This design was run with modified .lib files in place of the original ASAP7 PDK's. Gate delays, capacitances and power were changed (see the excerpt below), so these are not the results of the original ASAP7. The PDK's .lef, .gds and wire RC files are unchanged.

[src/rtl/multicycle_alu.sv]
// Multi-cycle ALU: single-cycle logic/add/sub/slt, iterative shift-add multiply
// and restoring divide behind a start/busy/done handshake.
module multicycle_alu #(
  parameter int unsigned WIDTH = 32
) (
  input  logic             clk,
  input  logic             reset,
  input  logic             start,
  input  logic [3:0]       alu_ctrl,
  input  logic [WIDTH-1:0] a,
  input  logic [WIDTH-1:0] b,
  output logic             busy,
  output logic             done,
  output logic [WIDTH-1:0] result,
  output logic [WIDTH-1:0] result_hi,
  output logic             zero,
  output logic             div_by_zero,
  output logic             illegal
);

  localparam int unsigned CW = $clog2(WIDTH) + 1;

  localparam logic [3:0] OP_AND = 4'b0000;
  localparam logic [3:0] OP_OR  = 4'b0001;
  localparam logic [3:0] OP_ADD = 4'b0010;
  localparam logic [3:0] OP_DIV = 4'b0100;
  localparam logic [3:0] OP_MUL = 4'b0101;
  localparam logic [3:0] OP_SUB = 4'b0110;
  localparam logic [3:0] OP_SLT = 4'b0111;

  typedef enum logic [1:0] {S_IDLE, S_MUL, S_DIV, S_FIN} state_t;

  state_t          r_state;
  logic [CW-1:0]   r_cnt;
  logic [WIDTH-1:0] r_op;
  logic [WIDTH-1:0] r_hi;
  logic [WIDTH-1:0] r_lo;
  logic            r_busy;
  logic            r_done;
  logic [WIDTH-1:0] r_result;
  logic [WIDTH-1:0] r_result_hi;
  logic            r_zero;
  logic            r_dbz;
  logic            r_illegal;

  logic [WIDTH-1:0] w_res;
  logic [WIDTH-1:0] w_res_hi;
  logic            w_dbz;
  logic            w_illegal;
  logic            w_slt;
  logic [WIDTH:0]  w_mul_sum;
  logic [WIDTH:0]  w_div_shift;
  logic [WIDTH:0]  w_div_diff;
  logic            w_div_neg;
  logic            w_last;

  // Single-cycle result path, also covers divide-by-zero and illegal codes
  assign w_slt = ($signed(a) < $signed(b));

  always_comb begin
    w_res     = '0;
    w_res_hi  = '0;
    w_dbz     = 1'b0;
    w_illegal = 1'b0;
    case (alu_ctrl)
      OP_AND: w_res = a & b;
      OP_OR:  w_res = a | b;
      OP_ADD: w_res = a + b;
      OP_SUB: w_res = a - b;
      OP_SLT: w_res = {{(WIDTH-1){1'b0}}, w_slt};
      OP_MUL: w_res = '0;
      OP_DIV: begin
        w_res    = '1;
        w_res_hi = a;
        w_dbz    = 1'b1;
      end
      default: w_illegal = 1'b1;
    endcase
  end

  // Shift-add step: {r_hi, r_lo} holds partial product / remaining multiplier
  assign w_mul_sum = {1'b0, r_hi} + (r_lo[0] ? {1'b0, r_op} : {(WIDTH+1){1'b0}});

  // Restoring step: remainder stays below divisor, so the top bit is the borrow
  assign w_div_shift = {r_hi, r_lo[WIDTH-1]};
  assign w_div_diff  = w_div_shift - {1'b0, r_op};
  assign w_div_neg   = w_div_diff[WIDTH];

  assign w_last = (r_cnt == CW'(WIDTH - 1));

  always_ff @(posedge clk) begin
    if (reset) begin
      r_state     <= S_IDLE;
      r_cnt       <= '0;
      r_op        <= '0;
      r_hi        <= '0;
      r_lo        <= '0;
      r_busy      <= 1'b0;
      r_done      <= 1'b0;
      r_result    <= '0;
      r_result_hi <= '0;
      r_zero      <= 1'b0;
      r_dbz       <= 1'b0;
      r_illegal   <= 1'b0;
    end else begin
      r_done <= 1'b0;
      case (r_state)
        S_IDLE: begin
          if (start) begin
            r_dbz     <= 1'b0;
            r_illegal <= 1'b0;
            if (alu_ctrl == OP_MUL) begin
              r_op    <= a;
              r_lo    <= b;
              r_hi    <= '0;
              r_cnt   <= '0;
              r_busy  <= 1'b1;
              r_state <= S_MUL;
            end else if (alu_ctrl == OP_DIV && b != '0) begin
              r_op    <= b;
              r_lo    <= a;
              r_hi    <= '0;
              r_cnt   <= '0;
              r_busy  <= 1'b1;
              r_state <= S_DIV;
            end else begin
              r_result    <= w_res;
              r_result_hi <= w_res_hi;
              r_zero      <= (w_res == '0);
              r_dbz       <= w_dbz;
              r_illegal   <= w_illegal;
              r_done      <= 1'b1;
            end
          end
        end
        S_MUL: begin
          r_hi  <= w_mul_sum[WIDTH:1];
          r_lo  <= {w_mul_sum[0], r_lo[WIDTH-1:1]};
          r_cnt <= r_cnt + CW'(1);
          if (w_last) r_state <= S_FIN;
        end
        S_DIV: begin
          r_hi  <= w_div_neg ? w_div_shift[WIDTH-1:0] : w_div_diff[WIDTH-1:0];
          r_lo  <= {r_lo[WIDTH-2:0], ~w_div_neg};
          r_cnt <= r_cnt + CW'(1);
          if (w_last) r_state <= S_FIN;
        end
        S_FIN: begin
          r_result    <= r_lo;
          r_result_hi <= r_hi;
          r_zero      <= (r_lo == '0);
          r_done      <= 1'b1;
          r_busy      <= 1'b0;
          r_state     <= S_IDLE;
        end
        default: r_state <= S_IDLE;
      endcase
    end
  end

  assign busy        = r_busy;
  assign done        = r_done;
  assign result      = r_result;
  assign result_hi   = r_result_hi;
  assign zero        = r_zero;
  assign div_by_zero = r_dbz;
  assign illegal     = r_illegal;

endmodule

[config.mk]
export PLATFORM = asap7
export DESIGN_NAME = multicycle_alu
export DESIGN_NICKNAME = d
export VERILOG_FILES = /design/src/rtl/multicycle_alu.sv
export SDC_FILE = /design/constraint.sdc
export NUM_CORES = 1
export LEC_CHECK = 0
export ABC_AREA = 1
export BC_NLDM_LIB_FILES = /design/modified/asap7sc7p5t_AO_RVT_FF_nldm_211120.lib /design/modified/asap7sc7p5t_INVBUF_RVT_FF_nldm_220122.lib /design/modified/asap7sc7p5t_OA_RVT_FF_nldm_211120.lib /design/modified/asap7sc7p5t_SIMPLE_RVT_FF_nldm_211120.lib /design/modified/asap7sc7p5t_SEQ_RVT_FF_nldm_220123.lib
export BUFFER_PORTS_ARGS = -buffer_cell BUFx2_ASAP7_75t_R
export CAP_MARGIN = 5
export CORE_ASPECT_RATIO = 0.7
export CORE_MARGIN = 2.5
export CORE_UTILIZATION = 30
export CORNER = BC
export CTS_CLUSTER_SIZE = 16
export DETAILED_ROUTE_END_ITERATION = 10
export PLACE_DENSITY = 0.49
export SLEW_MARGIN = 15
export SYNTH_ARGS = -nofsm -noshare
export SYNTH_HDL_FRONTEND = slang
export SYNTH_SLANG_ARGS = --single-unit
[constraint.sdc]
# times in ps, capacitances in fF
create_clock -name clk -period 500 [get_ports clk]
set_input_delay 25 -clock clk [delete_from_list [all_inputs] [get_ports clk]]
set_output_delay 25 -clock clk [all_outputs]
set_load 0.5 [all_outputs]
[asap7_excerpts/config.mk]
# Excerpt of asap7/config.mk
# A value set with ?= is a default, which the design's own settings replace.
export DONT_USE_CELLS          = *x1p*_ASAP7* *xp*_ASAP7*
export DONT_USE_CELLS          += SDF* ICG*
export PLACE_DENSITY ?= 0.60
export MIN_ROUTING_LAYER       ?= M2
export MIN_CLK_ROUTING_LAYER   ?= M4
export MAX_ROUTING_LAYER       ?= M7
[asap7_excerpts/tech.lef]
# Excerpt of asap7/lef/asap7_tech_1x_201209.lef
LAYER M1
  TYPE ROUTING ;
  DIRECTION VERTICAL ;
  PITCH 0.036 ;
  WIDTH 0.018 ;
END M1
LAYER M2
  TYPE ROUTING ;
  DIRECTION HORIZONTAL ;
  WIDTH 0.018 ;
  PITCH 0.045 0.036 ;
END M2
LAYER M3
  TYPE ROUTING ;
  DIRECTION VERTICAL ;
  PITCH 0.036 ;
  WIDTH 0.018 ;
END M3
LAYER M4
  TYPE ROUTING ;
  DIRECTION HORIZONTAL ;
  PITCH 0.048 ;
  WIDTH 0.024 ;
END M4
LAYER M5
  TYPE ROUTING ;
  DIRECTION VERTICAL ;
  PITCH 0.048 ;
  WIDTH 0.024 ;
END M5
LAYER M6
  TYPE ROUTING ;
  DIRECTION HORIZONTAL ;
  PITCH 0.064 ;
  WIDTH 0.032 ;
END M6
LAYER M7
  TYPE ROUTING ;
  DIRECTION VERTICAL ;
  PITCH 0.064 ;
  WIDTH 0.032 ;
  TYPE ROUTING ;
  DIRECTION VERTICAL ;
END M7
# Excerpt of asap7/lef/asap7sc7p5t_28_R_1x_220121a.lef
SITE asap7sc7p5t
  CLASS CORE ;
  SIZE 0.054 BY 0.270 ;
END asap7sc7p5t
[asap7_excerpts/setRC.tcl]
# Excerpt of asap7/setRC.tcl
# kohm/um and fF/um, for estimates until the routed wires are extracted.
set_layer_rc -layer M2 -resistance 4.62311E-02 -capacitance 1.84542E-01
set_layer_rc -layer M3 -resistance 3.63251E-02 -capacitance 1.53955E-01
set_layer_rc -layer M4 -resistance 2.03083E-02 -capacitance 1.89434E-01
set_layer_rc -layer M5 -resistance 1.93005E-02 -capacitance 1.71593E-01
set_layer_rc -layer M6 -resistance 1.18619E-02 -capacitance 1.76146E-01
set_layer_rc -layer M7 -resistance 1.25311E-02 -capacitance 1.47030E-01
set_wire_rc -signal -resistance 3.23151E-02 -capacitance 1.73323E-01
set_wire_rc -clock -resistance 5.13971E-02 -capacitance 1.44549E-01
[asap7_excerpts/modified/cells.lib]
/* modified .lib (not the original values) */
/* Excerpt of the modified library that the flow read. Cells: for some kinds of gate, the type with
   the most instances after synthesis (run 1). Some cells of the worst setup path after synthesis
   (run 1) are included. Some of that path's arcs have their delay table, with only the index points
   near the path's slews and loads. Further tables are examples, with their first few index points
   only. Units and nominal conditions, the same in each file, are given once. Everything else is
   left out. */
/* /design/modified/asap7sc7p5t_AO_RVT_FF_nldm_211120.lib (modified) */
library (asap7sc7p5t_AO_RVT_FF_nldm_211120) {
  delay_model : table_lookup;
  capacitive_load_unit (1,ff);
  leakage_power_unit : "1pW";
  time_unit : "1ps";
  voltage_unit : "1V";
  input_threshold_pct_fall : 50;
  input_threshold_pct_rise : 50;
  nom_voltage : 0.77;
  output_threshold_pct_fall : 50;
  output_threshold_pct_rise : 50;
  slew_lower_threshold_pct_fall : 10;
  slew_lower_threshold_pct_rise : 10;
  slew_upper_threshold_pct_fall : 90;
  slew_upper_threshold_pct_rise : 90;
  lu_table_template (delay_template_7x7_x1) {
    variable_1 : input_net_transition;
    variable_2 : total_output_net_capacitance;
  }
  power_lut_template (power_template_7x7_x1) {
    variable_1 : input_transition_time;
    variable_2 : total_output_net_capacitance;
  }
  cell (AO21x1_ASAP7_75t_R) {
    area : 0.08748;
    pin (Y) {
      direction : output;
      function : "(A1 * A2) + (B)";
      timing () {
        related_pin : "A1";
        timing_sense : positive_unate;
        timing_type : combinational;
        cell_fall (delay_template_7x7_x1) {
          index_1 ("5, 10");
          index_2 ("0.72, 1.44");
          values ( \
            "14.1145, 16.2767", \
            "15.5921, 17.753" \
          );
        }
      }
    }
    pin (A1) {
      direction : input;
      capacitance : 0.434006;
    }
    pin (A2) {
      direction : input;
      capacitance : 0.443921;
    }
    pin (B) {
      direction : input;
      capacitance : 0.444124;
    }
  }
  cell (AOI21x1_ASAP7_75t_R) {
    area : 0.11664;
    leakage_power () {
      value : 52.5152;
    }
    pin (Y) {
      direction : output;
      function : "(!A1 * !B) + (!A2 * !B)";
      timing () {
        related_pin : "A2";
        timing_sense : negative_unate;
        timing_type : combinational;
        cell_fall (delay_template_7x7_x1) {
          index_1 ("10, 20");
          index_2 ("0.36, 0.72");
          values ( \
            "6.02952, 6.85984", \
            "7.2059, 8.17443" \
          );
        }
      }
      internal_power () {
        related_pin : "B";
        when : "(!A1 * !A2)";
        rise_power (power_template_7x7_x1) {
          index_1 ("5, 10, 20");
          index_2 ("0.36, 0.72, 1.44");
          values ( \
            "0.321552, 0.326286, 0.331206", \
            "0.316141, 0.318767, 0.3234", \
            "0.320343, 0.321283, 0.322969" \
          );
        }
      }
    }
    pin (A1) {
      direction : input;
      capacitance : 0.867853;
    }
    pin (A2) {
      direction : input;
      capacitance : 0.762839;
    }
    pin (B) {
      direction : input;
      capacitance : 0.869134;
    }
  }
}
/* /design/modified/asap7sc7p5t_INVBUF_RVT_FF_nldm_220122.lib (modified) */
library (asap7sc7p5t_INVBUF_RVT_FF_nldm_211120) {
  lu_table_template (delay_template_7x7_x1) {
    variable_1 : input_net_transition;
    variable_2 : total_output_net_capacitance;
  }
  cell (BUFx2_ASAP7_75t_R) {
    area : 0.0729;
    leakage_power () {
      value : 55.6663;
    }
    pin (Y) {
      direction : output;
      function : "A";
    }
    pin (A) {
      direction : input;
      capacitance : 0.617435;
    }
  }
  cell (BUFx3_ASAP7_75t_R) {
    area : 0.08748;
    pin (Y) {
      direction : output;
      function : "A";
      timing () {
        related_pin : "A";
        timing_sense : positive_unate;
        timing_type : combinational;
        cell_rise (delay_template_7x7_x1) {
          index_1 ("5, 10");
          index_2 ("2.88, 5.76, 11.52");
          values ( \
            "14.5978, 17.7854, 23.6315", \
            "16.2554, 19.4308, 25.2687" \
          );
        }
      }
    }
    pin (A) {
      direction : input;
      capacitance : 0.742059;
    }
  }
  cell (INVx1_ASAP7_75t_R) {
    area : 0.04374;
    leakage_power () {
      value : 24.4622;
    }
    pin (Y) {
      direction : output;
      function : "!A";
      timing () {
        related_pin : "A";
        timing_sense : negative_unate;
        timing_type : combinational;
        cell_rise (delay_template_7x7_x1) {
          index_1 ("10, 20, 40");
          index_2 ("1.44, 2.88");
          values ( \
            "7.2811, 10.4482", \
            "9.59032, 13.3417", \
            "12.7705, 17.7958" \
          );
        }
      }
    }
    pin (A) {
      direction : input;
      capacitance : 0.724739;
    }
  }
}
/* /design/modified/asap7sc7p5t_OA_RVT_FF_nldm_211120.lib (modified) */
library (asap7sc7p5t_OA_RVT_FF_nldm_211120) {
  lu_table_template (delay_template_7x7_x1) {
    variable_1 : input_net_transition;
    variable_2 : total_output_net_capacitance;
  }
  cell (OA21x2_ASAP7_75t_R) {
    area : 0.10206;
    leakage_power () {
      value : 53.2769;
    }
    pin (Y) {
      direction : output;
      function : "(A1 * B) + (A2 * B)";
      timing () {
        related_pin : "A1";
        timing_sense : positive_unate;
        timing_type : combinational;
        cell_rise (delay_template_7x7_x1) {
          index_1 ("5, 10, 20");
          index_2 ("1.44, 2.88");
          values ( \
            "25.0904, 29.1499", \
            "27.4348, 31.4954", \
            "31.9297, 35.9485" \
          );
        }
      }
    }
    pin (A1) {
      direction : input;
      capacitance : 0.488502;
    }
    pin (A2) {
      direction : input;
      capacitance : 0.512307;
    }
    pin (B) {
      direction : input;
      capacitance : 0.502694;
    }
  }
}
/* /design/modified/asap7sc7p5t_SIMPLE_RVT_FF_nldm_211120.lib (modified) */
library (asap7sc7p5t_SIMPLE_RVT_FF_nldm_250407) {
  lu_table_template (delay_template_7x7) {
    variable_1 : input_net_transition;
    variable_2 : total_output_net_capacitance;
  }
  power_lut_template (power_template_7x7) {
    variable_1 : input_transition_time;
    variable_2 : total_output_net_capacitance;
  }
  cell (AND2x2_ASAP7_75t_R) {
    area : 0.08748;
    cell_leakage_power : 54.8337;
    leakage_power () {
      value : 54.8337;
    }
    pin (Y) {
      direction : output;
      function : "(A * B)";
      timing () {
        related_pin : "B";
        timing_sense : positive_unate;
        timing_type : combinational;
        cell_fall (delay_template_7x7) {
          index_1 ("10, 20, 40");
          index_2 ("1.44, 2.88");
          values ( \
            "14.9486, 17.1023", \
            "18.0188, 20.1578", \
            "22.6364, 24.9107" \
          );
        }
      }
    }
    pin (A) {
      direction : input;
      capacitance : 0.458077;
    }
    pin (B) {
      direction : input;
      capacitance : 0.467379;
    }
  }
  cell (MAJx2_ASAP7_75t_R) {
    area : 0.13122;
    cell_leakage_power : 58.2485;
    leakage_power () {
      value : 58.2485;
    }
    pin (Y) {
      direction : output;
      function : "(A * B) + (A * C) + (B * C)";
      timing () {
        related_pin : "A";
        timing_sense : positive_unate;
        timing_type : combinational;
        cell_rise (delay_template_7x7) {
          index_1 ("5, 10, 20");
          index_2 ("1.44, 2.88, 5.76");
          values ( \
            "17.4156, 20.1101, 24.7194", \
            "18.9292, 21.6195, 26.2177", \
            "21.9234, 24.6057, 29.1931" \
          );
        }
      }
    }
    pin (A) {
      direction : input;
      capacitance : 0.561076;
    }
    pin (B) {
      direction : input;
      capacitance : 1.06309;
    }
    pin (C) {
      direction : input;
      capacitance : 0.915501;
    }
  }
  cell (NAND2x1_ASAP7_75t_R) {
    area : 0.08748;
    cell_leakage_power : 37.9719;
    leakage_power () {
      value : 37.9719;
    }
    pin (Y) {
      direction : output;
      function : "(!A) + (!B)";
      timing () {
        related_pin : "B";
        timing_sense : negative_unate;
        timing_type : combinational;
        cell_rise (delay_template_7x7) {
          index_1 ("10, 20, 40");
          index_2 ("0.72, 1.44, 2.88");
          values ( \
            "7.41368, 9.42057, 13.1957", \
            "9.54389, 12.198, 16.4016", \
            "12.6632, 16.1405, 21.659" \
          );
        }
      }
      internal_power () {
        related_pin : "B";
        rise_power (power_template_7x7) {
          index_1 ("5, 10, 20");
          index_2 ("0.72, 1.44");
          values ( \
            "0.207194, 0.22653", \
            "0.188973, 0.205749", \
            "0.182531, 0.192567" \
          );
        }
      }
    }
    pin (A) {
      direction : input;
      capacitance : 1.10056;
    }
    pin (B) {
      direction : input;
      capacitance : 1.10216;
    }
  }
  cell (NOR2x1_ASAP7_75t_R) {
    area : 0.08748;
    cell_leakage_power : 36.6983;
    leakage_power () {
      value : 36.6983;
    }
    pin (Y) {
      direction : output;
      function : "(!A * !B)";
      timing () {
        related_pin : "A";
        timing_sense : negative_unate;
        timing_type : combinational;
        cell_fall (delay_template_7x7) {
          index_1 ("5, 10, 20");
          index_2 ("1.44, 2.88");
          values ( \
            "11.6387, 16.2186", \
            "13.6679, 18.275", \
            "17.3602, 22.4556" \
          );
        }
      }
    }
    pin (A) {
      direction : input;
      capacitance : 1.00228;
    }
    pin (B) {
      direction : input;
      capacitance : 1.01585;
    }
  }
  cell (OR2x2_ASAP7_75t_R) {
    area : 0.08748;
    cell_leakage_power : 63.0114;
    leakage_power () {
      value : 63.0114;
    }
    pin (Y) {
      direction : output;
      function : "(A) + (B)";
      timing () {
        related_pin : "A";
        timing_sense : positive_unate;
        timing_type : combinational;
        cell_rise (delay_template_7x7) {
          index_1 ("5, 10");
          index_2 ("1.44, 2.88, 5.76");
          values ( \
            "19.9972, 23.2946, 29.1075", \
            "22.1822, 25.471, 31.2948" \
          );
        }
      }
    }
    pin (A) {
      direction : input;
      capacitance : 0.533931;
    }
    pin (B) {
      direction : input;
      capacitance : 0.531999;
    }
  }
  cell (XOR2x2_ASAP7_75t_R) {
    area : 0.16038;
    cell_leakage_power : 75.7056;
    leakage_power () {
      value : 75.7056;
    }
    pin (Y) {
      direction : output;
      function : "(A * !B) + (!A * B)";
      timing () {
        related_pin : "A";
        timing_sense : non_unate;
        timing_type : combinational;
        cell_rise (delay_template_7x7) {
          index_1 ("5, 10");
          index_2 ("1.44, 2.88");
          values ( \
            "34.7369, 38.6246", \
            "36.9435, 40.8373" \
          );
        }
      }
    }
    pin (A) {
      direction : input;
      capacitance : 0.766786;
    }
    pin (B) {
      direction : input;
      capacitance : 0.83294;
    }
  }
}
/* /design/modified/asap7sc7p5t_SEQ_RVT_FF_nldm_220123.lib (modified) */
library (asap7sc7p5t_SEQ_RVT_FF_nldm_220123) {
  lu_table_template (delay_template_7x7) {
    variable_1 : input_net_transition;
    variable_2 : total_output_net_capacitance;
  }
  power_lut_template (passive_power_template_7x1) {
    variable_1 : input_transition_time;
  }
  cell (DFFHQNx1_ASAP7_75t_R) {
    area : 0.2916;
    leakage_power () {
      value : 120.558;
    }
    pin (QN) {
      direction : output;
      function : "IQN";
      timing () {
        related_pin : "CLK";
        timing_sense : non_unate;
        timing_type : rising_edge;
        cell_rise (delay_template_7x7) {
          index_1 ("5, 10");
          index_2 ("0.72, 1.44, 2.88");
          values ( \
            "28.3541, 31.1524, 35.7276", \
            "29.6754, 32.4402, 37.0206" \
          );
        }
      }
    }
    pin (CLK) {
      direction : input;
      capacitance : 0.51157;
      internal_power () {
        when : "(!D * !QN)";
        fall_power (passive_power_template_7x1) {
          index_1 ("5, 10");
          values ( \
            "0.540154, 0.535794" \
          );
        }
      }
    }
    pin (D) {
      direction : input;
      capacitance : 0.608923;
    }
    ff (IQN,IQNN) {
      clocked_on : "CLK";
      next_state : "!D";
    }
  }
}
The following results are with the modified .lib, not the original.
-- Yosys cells after proc, flatten, opt, wreduce, memory -nomap -nowiden
Index checks and enable logic that the tools add are counted.
- add/sub/neg operators: 5
- order comparisons: 1
- eq/ne operators: 15
- multiplexer cells: 49
- bitwise operators: 3
- reductions and logical operators: 19
- operator list (operator ; number):
    $mux W32 ; 17
    $pmux W32 S3 ; 2
    $pmux W32 S6 ; 1
    $pmux W32 S2 ; 2
    $logic_not A32 Y1 ; 2
    $add A32 B32 Y33 ; 1
    $sub A33 B32 Y33 ; 1
    $add A32 B32 Y32 ; 1
    $and A32 B32 Y32 ; 1
    $lt A32 B32 Y1 ; 1
    $or A32 B32 Y32 ; 1
    $reduce_bool A32 Y1 ; 1
    $sub A32 B32 Y32 ; 1
    $mux W6 ; 3
    $eq A4 B3 Y1 const B ; 4
    $mux W1 ; 15
    $reduce_and A3 Y1 ; 5
    $pmux W6 S2 ; 1
    $mux W2 ; 4
    $reduce_or A7 Y1 ; 1
    $add A6 B1 Y6 const B ; 1
    $eq A6 B5 Y1 const B ; 1
    $ne A2 B2 Y1 const B ; 3
    $pmux W1 S2 ; 3
    16 further kinds ; 19
- flip-flop bits (word level): 173
- input port bits: 71
- output and inout port bits: 69
- logic and storage cells: 104

-- Depth between registers and ports, before layout
Gate-level depths: netlist (run 1).
- depth in word-level cells: 7
- gate-level depth with buffers: 31
- mapped depth without buffers: 31

-- Worst setup path after synthesis (run 1)
OpenSTA, ideal clock, no wires.
- kind: in2reg
- start: in a[27]
- end: reg r_zero, in the netlist zero
- setup time: 8.5 ps
- arrival: 372.2 ps
- data required time: 491.5 ps
- setup slack: 119.3 ps
- stages: 30
- buffers on the path: 1
- cells stage by stage: BUFx3 INVx1 NAND2x1 NAND2x1 AND2x2 NAND2x1 NOR2x1 NAND2x1 AOI21x1 INVx1 NAND2x1 AO21x1 MAJx2 INVx1 FAx1 INVx1 NAND2x1 AOI21x1 AO21x1 AOI21x1 NAND2x1 NOR2x1 NAND3x1 NOR2x1 NAND2x1 NOR2x1 NAND3x1 NOR2x1 NAND2x1 AOI21x1
- longest elaborated chain between the ends: 7
- elaborated cells between the ends (all ways): 11
- classes of those cells: 2 x add/sub; 1 x order compare; 5 x mux; 2 x bitwise; 1 x reduce/logical
- ends and longest elaborated chain (item ; line ; source):
    start: declaration ; 10 ; input logic [WIDTH-1:0] a,
    $sub A32 B32 Y32 (tied with other cells) ; 69 ; OP_SUB: w_res = a - b;
    $pmux W32 S6 * ; 65 ; case (alu_ctrl)
    $logic_not A32 Y1 * ; 129 ; r_zero <= (w_res == '0);
    $mux W1 * ; 119 ; end else if (alu_ctrl == OP_DIV && b != '0) begin
    $mux W1 * ; 112 ; if (alu_ctrl == OP_MUL) begin
    $mux W1 * ; 109 ; if (start) begin
    $pmux W1 S2 * ; 107 ; case (r_state)
    end signal: assignment ; 129 ;
    end signal: assignment ; 151 ; r_zero <= (r_lo == '0);
    end: declaration ; 42 ; logic r_zero;
Mark *: on every way between the ends. The rest lies on a longest branch, timed or not. The select of a mux whose other input is x is not followed.
A chain may end at the register's enable or synchronous reset.

-- Worst setup path in the final report (run 1)
- start: reg r_lo[31]
- end: reg r_lo[0]
- longest elaborated chain between the ends: 3
- ends and longest elaborated chain (item ; line ; source):
    start: declaration ; 37 ; logic [WIDTH-1:0] r_lo;
    start signal: assignment ; 138 ; r_lo <= {w_mul_sum[0], r_lo[WIDTH-1:1]};
    start signal: assignment ; 144 ; r_lo <= {r_lo[WIDTH-2:0], ~w_div_neg};
    $sub A33 B32 Y33 ; 86 ; assign w_div_diff = w_div_shift - {1'b0, r_op};
    $not A1 Y1 ; 144 ;
    $pmux W32 S3 ; 107 ;
Every way passes these cells.

-- The excerpt's cells in the synthesized netlist (run 1)
- cells by type (cell type ; number ; area of all instances (µm²)):
    INVx1 ; 772 ; 33.767
    AOI21x1 ; 594 ; 69.284
    NAND2x1 ; 593 ; 51.876
    DFFHQNx1 ; 173 ; 50.447
    BUFx2 ; 171 ; 12.466
    AND2x2 ; 155 ; 13.559
    NOR2x1 ; 152 ; 13.297
    AO21x1 ; 124 ; 10.848
    OA21x2 ; 123 ; 12.553
    XOR2x2 ; 46 ; 7.377
    MAJx2 ; 16 ; 2.100
    BUFx3 ; 11 ; 0.962
    OR2x2 ; 6 ; 0.525
    other types (22) ; 489 ; 61.426
    total ; 3425 ; 340.487

-- Worst setup path after synthesis (run 1), arc by arc
OpenSTA, ideal clock, no wires.
- kind: in2reg
- input arrival: 25.0 ps
- arc by arc (cell type ; timing arc ; edges ; input transition (ps) ; load capacitance (fF) ; cell delay (ps)):
    BUFx3 ; A to Y ; rise to rise ; 0.0 ; 6.63 ; 17.0
    INVx1 ; A to Y ; rise to fall ; 17.9 ; 1.51 ; 8.2
    NAND2x1 ; A to Y ; fall to rise ; 9.9 ; 2.26 ; 12.9
    NAND2x1 ; B to Y ; rise to fall ; 18.0 ; 5.68 ; 18.2
    AND2x2 ; B to Y ; fall to fall ; 27.8 ; 2.17 ; 20.9
    NAND2x1 ; A to Y ; fall to rise ; 9.1 ; 1.69 ; 11.2
    NOR2x1 ; A to Y ; rise to fall ; 17.7 ; 1.97 ; 18.3
    NAND2x1 ; B to Y ; fall to rise ; 21.5 ; 0.87 ; 10.3
    AOI21x1 ; B to Y ; rise to fall ; 14.0 ; 0.72 ; 7.1
    INVx1 ; A to Y ; fall to rise ; 12.4 ; 2.55 ; 10.4
    NAND2x1 ; B to Y ; rise to fall ; 14.9 ; 1.19 ; 7.8
    AO21x1 ; A1 to Y ; fall to fall ; 9.9 ; 0.56 ; 15.1
    [6 not listed] ; - ; - ; - ; - ; -
    AO21x1 ; B to Y ; rise to rise ; 10.7 ; 0.87 ; 12.3
    AOI21x1 ; B to Y ; rise to fall ; 8.8 ; 1.75 ; 8.2
    NAND2x1 ; A to Y ; fall to rise ; 13.0 ; 1.02 ; 10.6
    NOR2x1 ; B to Y ; rise to fall ; 13.6 ; 1.45 ; 13.2
    NAND3x1 ; A to Y ; fall to rise ; 18.9 ; 1.02 ; 11.4
    NOR2x1 ; B to Y ; rise to fall ; 15.5 ; 1.10 ; 12.3
    NAND2x1 ; B to Y ; fall to rise ; 15.1 ; 0.97 ; 9.3
    NOR2x1 ; A to Y ; rise to fall ; 10.5 ; 1.45 ; 13.9
    NAND3x1 ; A to Y ; fall to rise ; 16.3 ; 1.02 ; 10.7
    NOR2x1 ; B to Y ; rise to fall ; 16.7 ; 1.10 ; 12.7
    NAND2x1 ; B to Y ; fall to rise ; 16.0 ; 0.76 ; 8.8
    AOI21x1 ; A2 to Y ; rise to fall ; 10.9 ; 0.61 ; 6.7
- arrival: 372.2 ps
- data required time: 491.5 ps
- setup slack: 119.3 ps

The following results are with the modified .lib, not the original.
==> impl_metrics.toml, run 1 <==
[clocking]
clockBufferDepth = 2
cts-root-buf = "BUFx8"
h-tree-depth = 4
cts_setup_buffers = 0
clock_latency_ps = 77
cts.sinks = 173
cts_tree = "done"
clk_pin_slew_ps = 13
cts_inserted_buffers = 17

[floorplan]
fp.dieW_um = 45.3
die_h_um = 33.2
start_util_pct = 30.5
die-area_um2 = 1500
ios = 140
core_area_um2 = 1120
fp-row-count = 103

[sta]
min_period_ps = 401
hold_viol_final = 0
setup_tns_ps = 0
maxSlewViolCount = 0
clock.fmax_mhz = 2500
worst_hold_slack_ps = 6.04
fin_crit_sh_pct = 80.1
max-slew-margin-rel_pct = 29.9
clock_skew_ps = 9.65
worstMarginPinSlew_ps = 224
final-setup-viol-count = 0
rsz0062_at_grt = "false"

[synth]
yosysMostFrequentCell = "INVx1"
synth_largest_area_cell = "AOI21x1"
yosys_warnings = 1
synth-compound-area-share_pct = 35.9
ys_types = 35
synthTopCellsByArea = "AOI21x1, NAND2x1, DFFHQNx1"
synthCells = 3425
synth_simple_gate_area_share_pct = 30.4
synth_top_area_share_pct = 20.3
synth.avg_cell_area_um2 = 0.0994
yosys_most_used_dff = "DFFHQNx1"
synth_fa_ha_area_share_pct = 0.916
synth_comb_area_leader = "compound AO/OA/AOI/OAI gates"
ys_seq_area_share_pct = 14.8
ys_seq_elements = 173
syn_area_um2 = 340
synthTopCellsByCount = "INVx1, AOI21x1, NAND2x1"
syn_nets = 3501
synth_xor_area_share_pct = 3.06
synth-async-reset-ratio_pct = 0

[worst_setup_path]
crit_path_start = "r_lo[31]$_SDFFE_PP0P_"
startpoint_type = "flop"
cp.required_ps = 564
r2r_slack_ps = 99
critPathArrivalTime_ps = 464
critPathKind = "flop to flop"
reg2reg_depth = 22
r2r-start = "r_lo[31]$_SDFFE_PP0P_"
crit_path_end_kind = "flop"
crit_fanout = 20
r2r_end = "r_lo[0]$_SDFFE_PP0P_"

[pwr]
clkPwrFrac_pct = 20.1
power.switching_mw = 1.35
powerDensity_nw_per_um2 = 7390
leakagePower_nw = 142
p_int_mw = 1.29
seq_power_share_pct = 19.9
ir_worst_vdd_mv = 3.75
switching_share_pct = 51.2
p_total_mw = 2.64
comb_power_share_pct = 60.0

[route]
drtAntennaViolNets = 0
viasPerCell = 7.69
drc = 0
drt_pass1_iterations = 4
wl_per_cell_um = 3.06
vias = 28600
routed_wl_mm = 11.4
drt_iter0_markers = 473

[run_status]
outcome = "completed"

[final_layout]
final_layout_size_suffix_gt1_share_pct = 21.5
area_growth_pct = 4.78
final_core_util_pct = 31.9
antenna_cells = 0
fillers = 5666
nets = 3526

[placed_design]
portBuffers = 139
dp_hpwl_mm = 9.22
gp_congestion = 0.633

[min_path]
hold_depth = 5
min_to = "r_lo[20]$_SDFFE_PP0P_"
hp-start = "b[20]"
hp-class = "primary input to flop"

[job]
maxCapViolCount = 0

[grt]
grt_pass1_wl_mm = 15.9
grt_max_degree = 99
grt_pass1_vias = 23700
grt_overflow = 0
grt.total_usage_pct = 8.83
layout by cell type (no fill, tap or decap), types with 103 or more instances in the layout:
master,count
INVx1,772
AOI21x1,594
NAND2x1,593
DFFHQNx1,173
BUFx2,169
AND2x2,155
NOR2x1,149
AO21x1,124
OA21x2,123
AND3x1,103
layer usage:
layer | GRT usage, % | up-vias | wire, um
M1 | - | 10800 | -
M2 | 23.1 | 15900 | 5090
M3 | 14.6 | 1743 | 4590
M4 | 4.21 | 134 | 1470
M5 | 1.47 | 0 | 232
M6 | 0 | 0 | 0
M7 | 0 | - | 0
state kept, by name, indices dropped and copies added (netlist names):
register and flops:
r_cnt 6, done 1, div_by_zero 1, r_lo 32, result_hi 32, r_hi 32, zero 1, result 32
illegal 1, busy 1, r_state 2, r_op 32
how the worst max path moves through the flow:
stage / depth (start not counted) / slack, ps / endpoint
5_1_grt: 21 / 86 / r_hi[30]$_SDFFE_PP0P_
2_1_floorplan: 30 / 119 / zero$_SDFFE_PP0P_
6_report: 22 / 99 / r_lo[0]$_SDFFE_PP0P_
3_5_place_dp: 30 / 56 / zero$_SDFFE_PP0P_
3_3_place_gp: 30 / 59 / zero$_SDFFE_PP0P_
4_1_cts: 21 / 110 / r_hi[30]$_SDFFE_PP0P_
critical path, cell delays in order, from the launching register on:
cell	delay [ps]
DFFHQNx1	57
NAND2x1	26
INVx1	9
FAx1	29
AND3x1	21
INVx1	5
AOI21x1	13
NAND2x1	14
AOI21x1	12
INVx1	10
AOI21x1	13
INVx2	7
AOI21x1	11
INVx2	9
AOI21x1	9
INVx1	5
AOI21x1	10
INVx2	18
NAND2x2	16
BUFx3	37
AND2x2	21
INVx1	5
AOI21x1	7
logic make-up after synthesis:
logic type,after synthesis
AOI/OAI and AO/OA,1051
xor gates and xnor gates,65
adders and majority gates,21
buffers and inverters,1001
DFF,173
and+or+nand+nor,1114
power groups by stage:
stage / Combinational (mW) / Clock (mW) / Sequential (mW)
final: 1.58 / 0.529 / 0.525
after global routing: 1.67 / 0.553 / 0.529
after CTS: 1.58 / 0.535 / 0.524
after detailed placement: 1.57 / 0 / 0.536
after global placement: 1.57 / 0 / 0.537
after floorplan: 1.32 / 0 / 0.525
metrics by stage:
stage / instance area (um^2) / worst slack [ps] / cells
after floorplan: 340 / 119 / 3425
after global placement: 346 / 59.1 / 3660
after detailed placement: 346 / 56.0 / 3660
after CTS: 356 / 110 / 3720
after global routing: 357 / 85.5 / 3721
final: 357 / 99.5 / 3721
repair_timing:
item	4_1_cts	5_1_grt
gates resized for setup	0	0
hold buffers	28	0
hold endpoints to repair	29	0
layout make-up:
class / count / area (um^2) / share of cell area, %
Clock buffer: 27 / 7.55 / 2.12
Clock inverter: 5 / 0.394 / 0.110
Inverter: 811 / 36.1 / 10.1
Multi-Input combinational cell: 2251 / 240 / 67.1
Sequential cell: 173 / 50.4 / 14.1
Tap cell: 258 / 7.52 / 2.11
Timing Repair Buffer: 196 / 15.2 / 4.27
No activity file was read; power rests on OpenSTA's default activity.
==> inputs of run 2 (changes only) <==
PLACE_DENSITY = 0.51   (was 0.49)
clock period = 350 ps   (was 500 ps; I/O delays follow)
The following results are with the modified .lib, not the original.
==> impl_metrics.toml, run 2 (synthesis results as in run 1) <==
[pwr]
p_int_mw = 1.88
leakagePower_nw = 157
clkPwrFrac_pct = 19.0
power.switching_mw = 1.96
seq_power_share_pct = 19.4
switching_share_pct = 51.0
p_total_mw = 3.84
comb_power_share_pct = 61.5
ir_worst_vdd_mv = 6.08
powerDensity_nw_per_um2 = 10000

[floorplan]
ios = 140
fp.dieW_um = 45.3
die-area_um2 = 1500
core_area_um2 = 1120
fp-row-count = 103
die_h_um = 33.2
start_util_pct = 30.5

[route]
routed_wl_mm = 11.2
drt_pass1_iterations = 4
viasPerCell = 7.41
wl_per_cell_um = 2.81
drt_iter0_markers = 535
drtAntennaViolNets = 0
vias = 29400
drc = 0

[clocking]
h-tree-depth = 4
clock_latency_ps = 76
cts.sinks = 173
cts_inserted_buffers = 17
clk_pin_slew_ps = 13
clockBufferDepth = 2
cts-root-buf = "BUFx8"
cts_tree = "done"

[job]
maxCapViolCount = 0

[worst_setup_path]
crit_path_end_kind = "flop"
startpoint_type = "primary input"
cp.required_ps = 413
cpPeakStageDelay_ps = 25
critPathKind = "primary input to flop"
cp_slowest_cell = "MAJx2"
critPathArrivalTime_ps = 403
crit_fanout = 4
cp_common_cell = "NAND2x1"

[sta]
hold_viol_final = 0
rsz0062_at_grt = "false"
worstMarginPinSlew_ps = 179
fin_crit_sh_pct = 97.1
max-slew-margin-rel_pct = 44.1
fin_ws_ps = 10.1
clock.fmax_mhz = 2940
worst_hold_slack_ps = 4.26
final-setup-viol-count = 0
setup_tns_ps = 0
min_period_ps = 340
maxSlewViolCount = 0
clock_skew_ps = 9.02

[placed_design]
post-place-cells = 3900
dp_hpwl_mm = 9.29
portBuffers = 139
gp_congestion = 0.633
place_ws_ps = -51.1

[final_layout]
final_layout_size_suffix_gt1_share_pct = 28.9
layout_common_cells = "INVx1, AOI21x1, NAND2x1"
final_common_cell = "INVx1"
fin_cells = 3967
antenna_cells = 0
nets = 3772
fillers = 5850
area_growth_pct = 12.3

[run_status]
outcome = "completed"

[grt]
grt_overflow = 0
grt_max_degree = 80
grt_pass1_wl_mm = 15.8
grt.total_usage_pct = 8.69
grt_pass1_vias = 24900

[min_path]
hp-class = "primary input to flop"
## run 2: cell types whose count changed in the layout (fill, tap and decap cells not counted), moves of 5 or more
| cell | before | now |
|---|---|---|
| NAND2x2 | 33 | 76 |
| BUFx3 | 23 | 254 |
| NOR2x2 | 7 | 14 |
| BUFx6f | 5 | 14 |
| INVx2 | 34 | 55 |
| NAND2x1 | 593 | 550 |
| BUFx2 | 169 | 174 |
| NOR2x1 | 149 | 142 |
| INVx3 | 8 | 13 |
| INVx1 | 772 | 743 |
## run 2: worst paths after layout
kind                                       startpoint                     to  slack [ps]  cells past startpoint
worst min register to register  r_lo[20]$_SDFFE_PP0P_  r_lo[20]$_SDFFE_PP0P_          36                      1
worst max-delay path                            a[23]      zero$_SDFFE_PP0P_          10                     31
worst min-delay path                            a[14]  r_lo[14]$_SDFFE_PP0P_           4                      6
worst max register to register   r_op[0]$_SDFFE_PP0P_  r_hi[20]$_SDFFE_PP0P_          18                     24
## run 2: power by group through the flow
stage	sequential [mW]	combinational (mW)	clock, mW
floorplan	0.750	1.91	0
global placement	0.763	2.31	0
detailed placement	0.762	2.32	0
CTS	0.745	2.33	0.741
global route	0.751	2.49	0.764
finish	0.746	2.36	0.730
## run 2: per-layer routing
metal	wire length [um]	GRT usage [%]	part of all wire [%]
M7	0	0	0
M4	1240	3.21	11
M5	303	1.79	2.7
M2	4940	22.6	44
M3	4680	15.0	42
M6	3	0	0.027
## run 2: area by class of cell
| cell class | count | area, um^2 | area share [%] |
|---|---|---|---|
| sequential | 173 | 50.4 | 13.2 |
| clock inverter | 6 | 0.496 | 0.130 |
| inverter | 811 | 36.7 | 9.61 |
| timing repair buffer | 442 | 37.3 | 9.76 |
| tap | 258 | 7.52 | 1.97 |
| clock buffer | 26 | 7.06 | 1.85 |
| multi-input combinational | 2251 | 243 | 63.5 |
## run 2: worst max-delay path, delay by kind of cell
family | cells | cell delay, ps
compound gates | 6 | 62
buf+inv | 6 | 66
fa+ha+maj | 2 | 38
simple gates | 17 | 211
## run 2: repair_timing
action | 4_1_cts | 5_1_grt
setup buffers | 0 | 1
endpoints found under the hold margin | 27 | 0
gates resized for setup | 0 | 5
hold buffers | 36 | 0
endpoints found under the setup margin | 0 | 19
## run 2: metrics by stage
| stage | util, % | cell area, um^2 |
|---|---|---|
| 3_5_place_dp | 33.3 | 372 |
| 5_1_grt | 34.2 | 382 |
| 4_1_cts | 34.2 | 382 |
| 6_report | 34.2 | 382 |
| 2_1_floorplan | - | 345 |
| 3_3_place_gp | 33.3 | 372 |
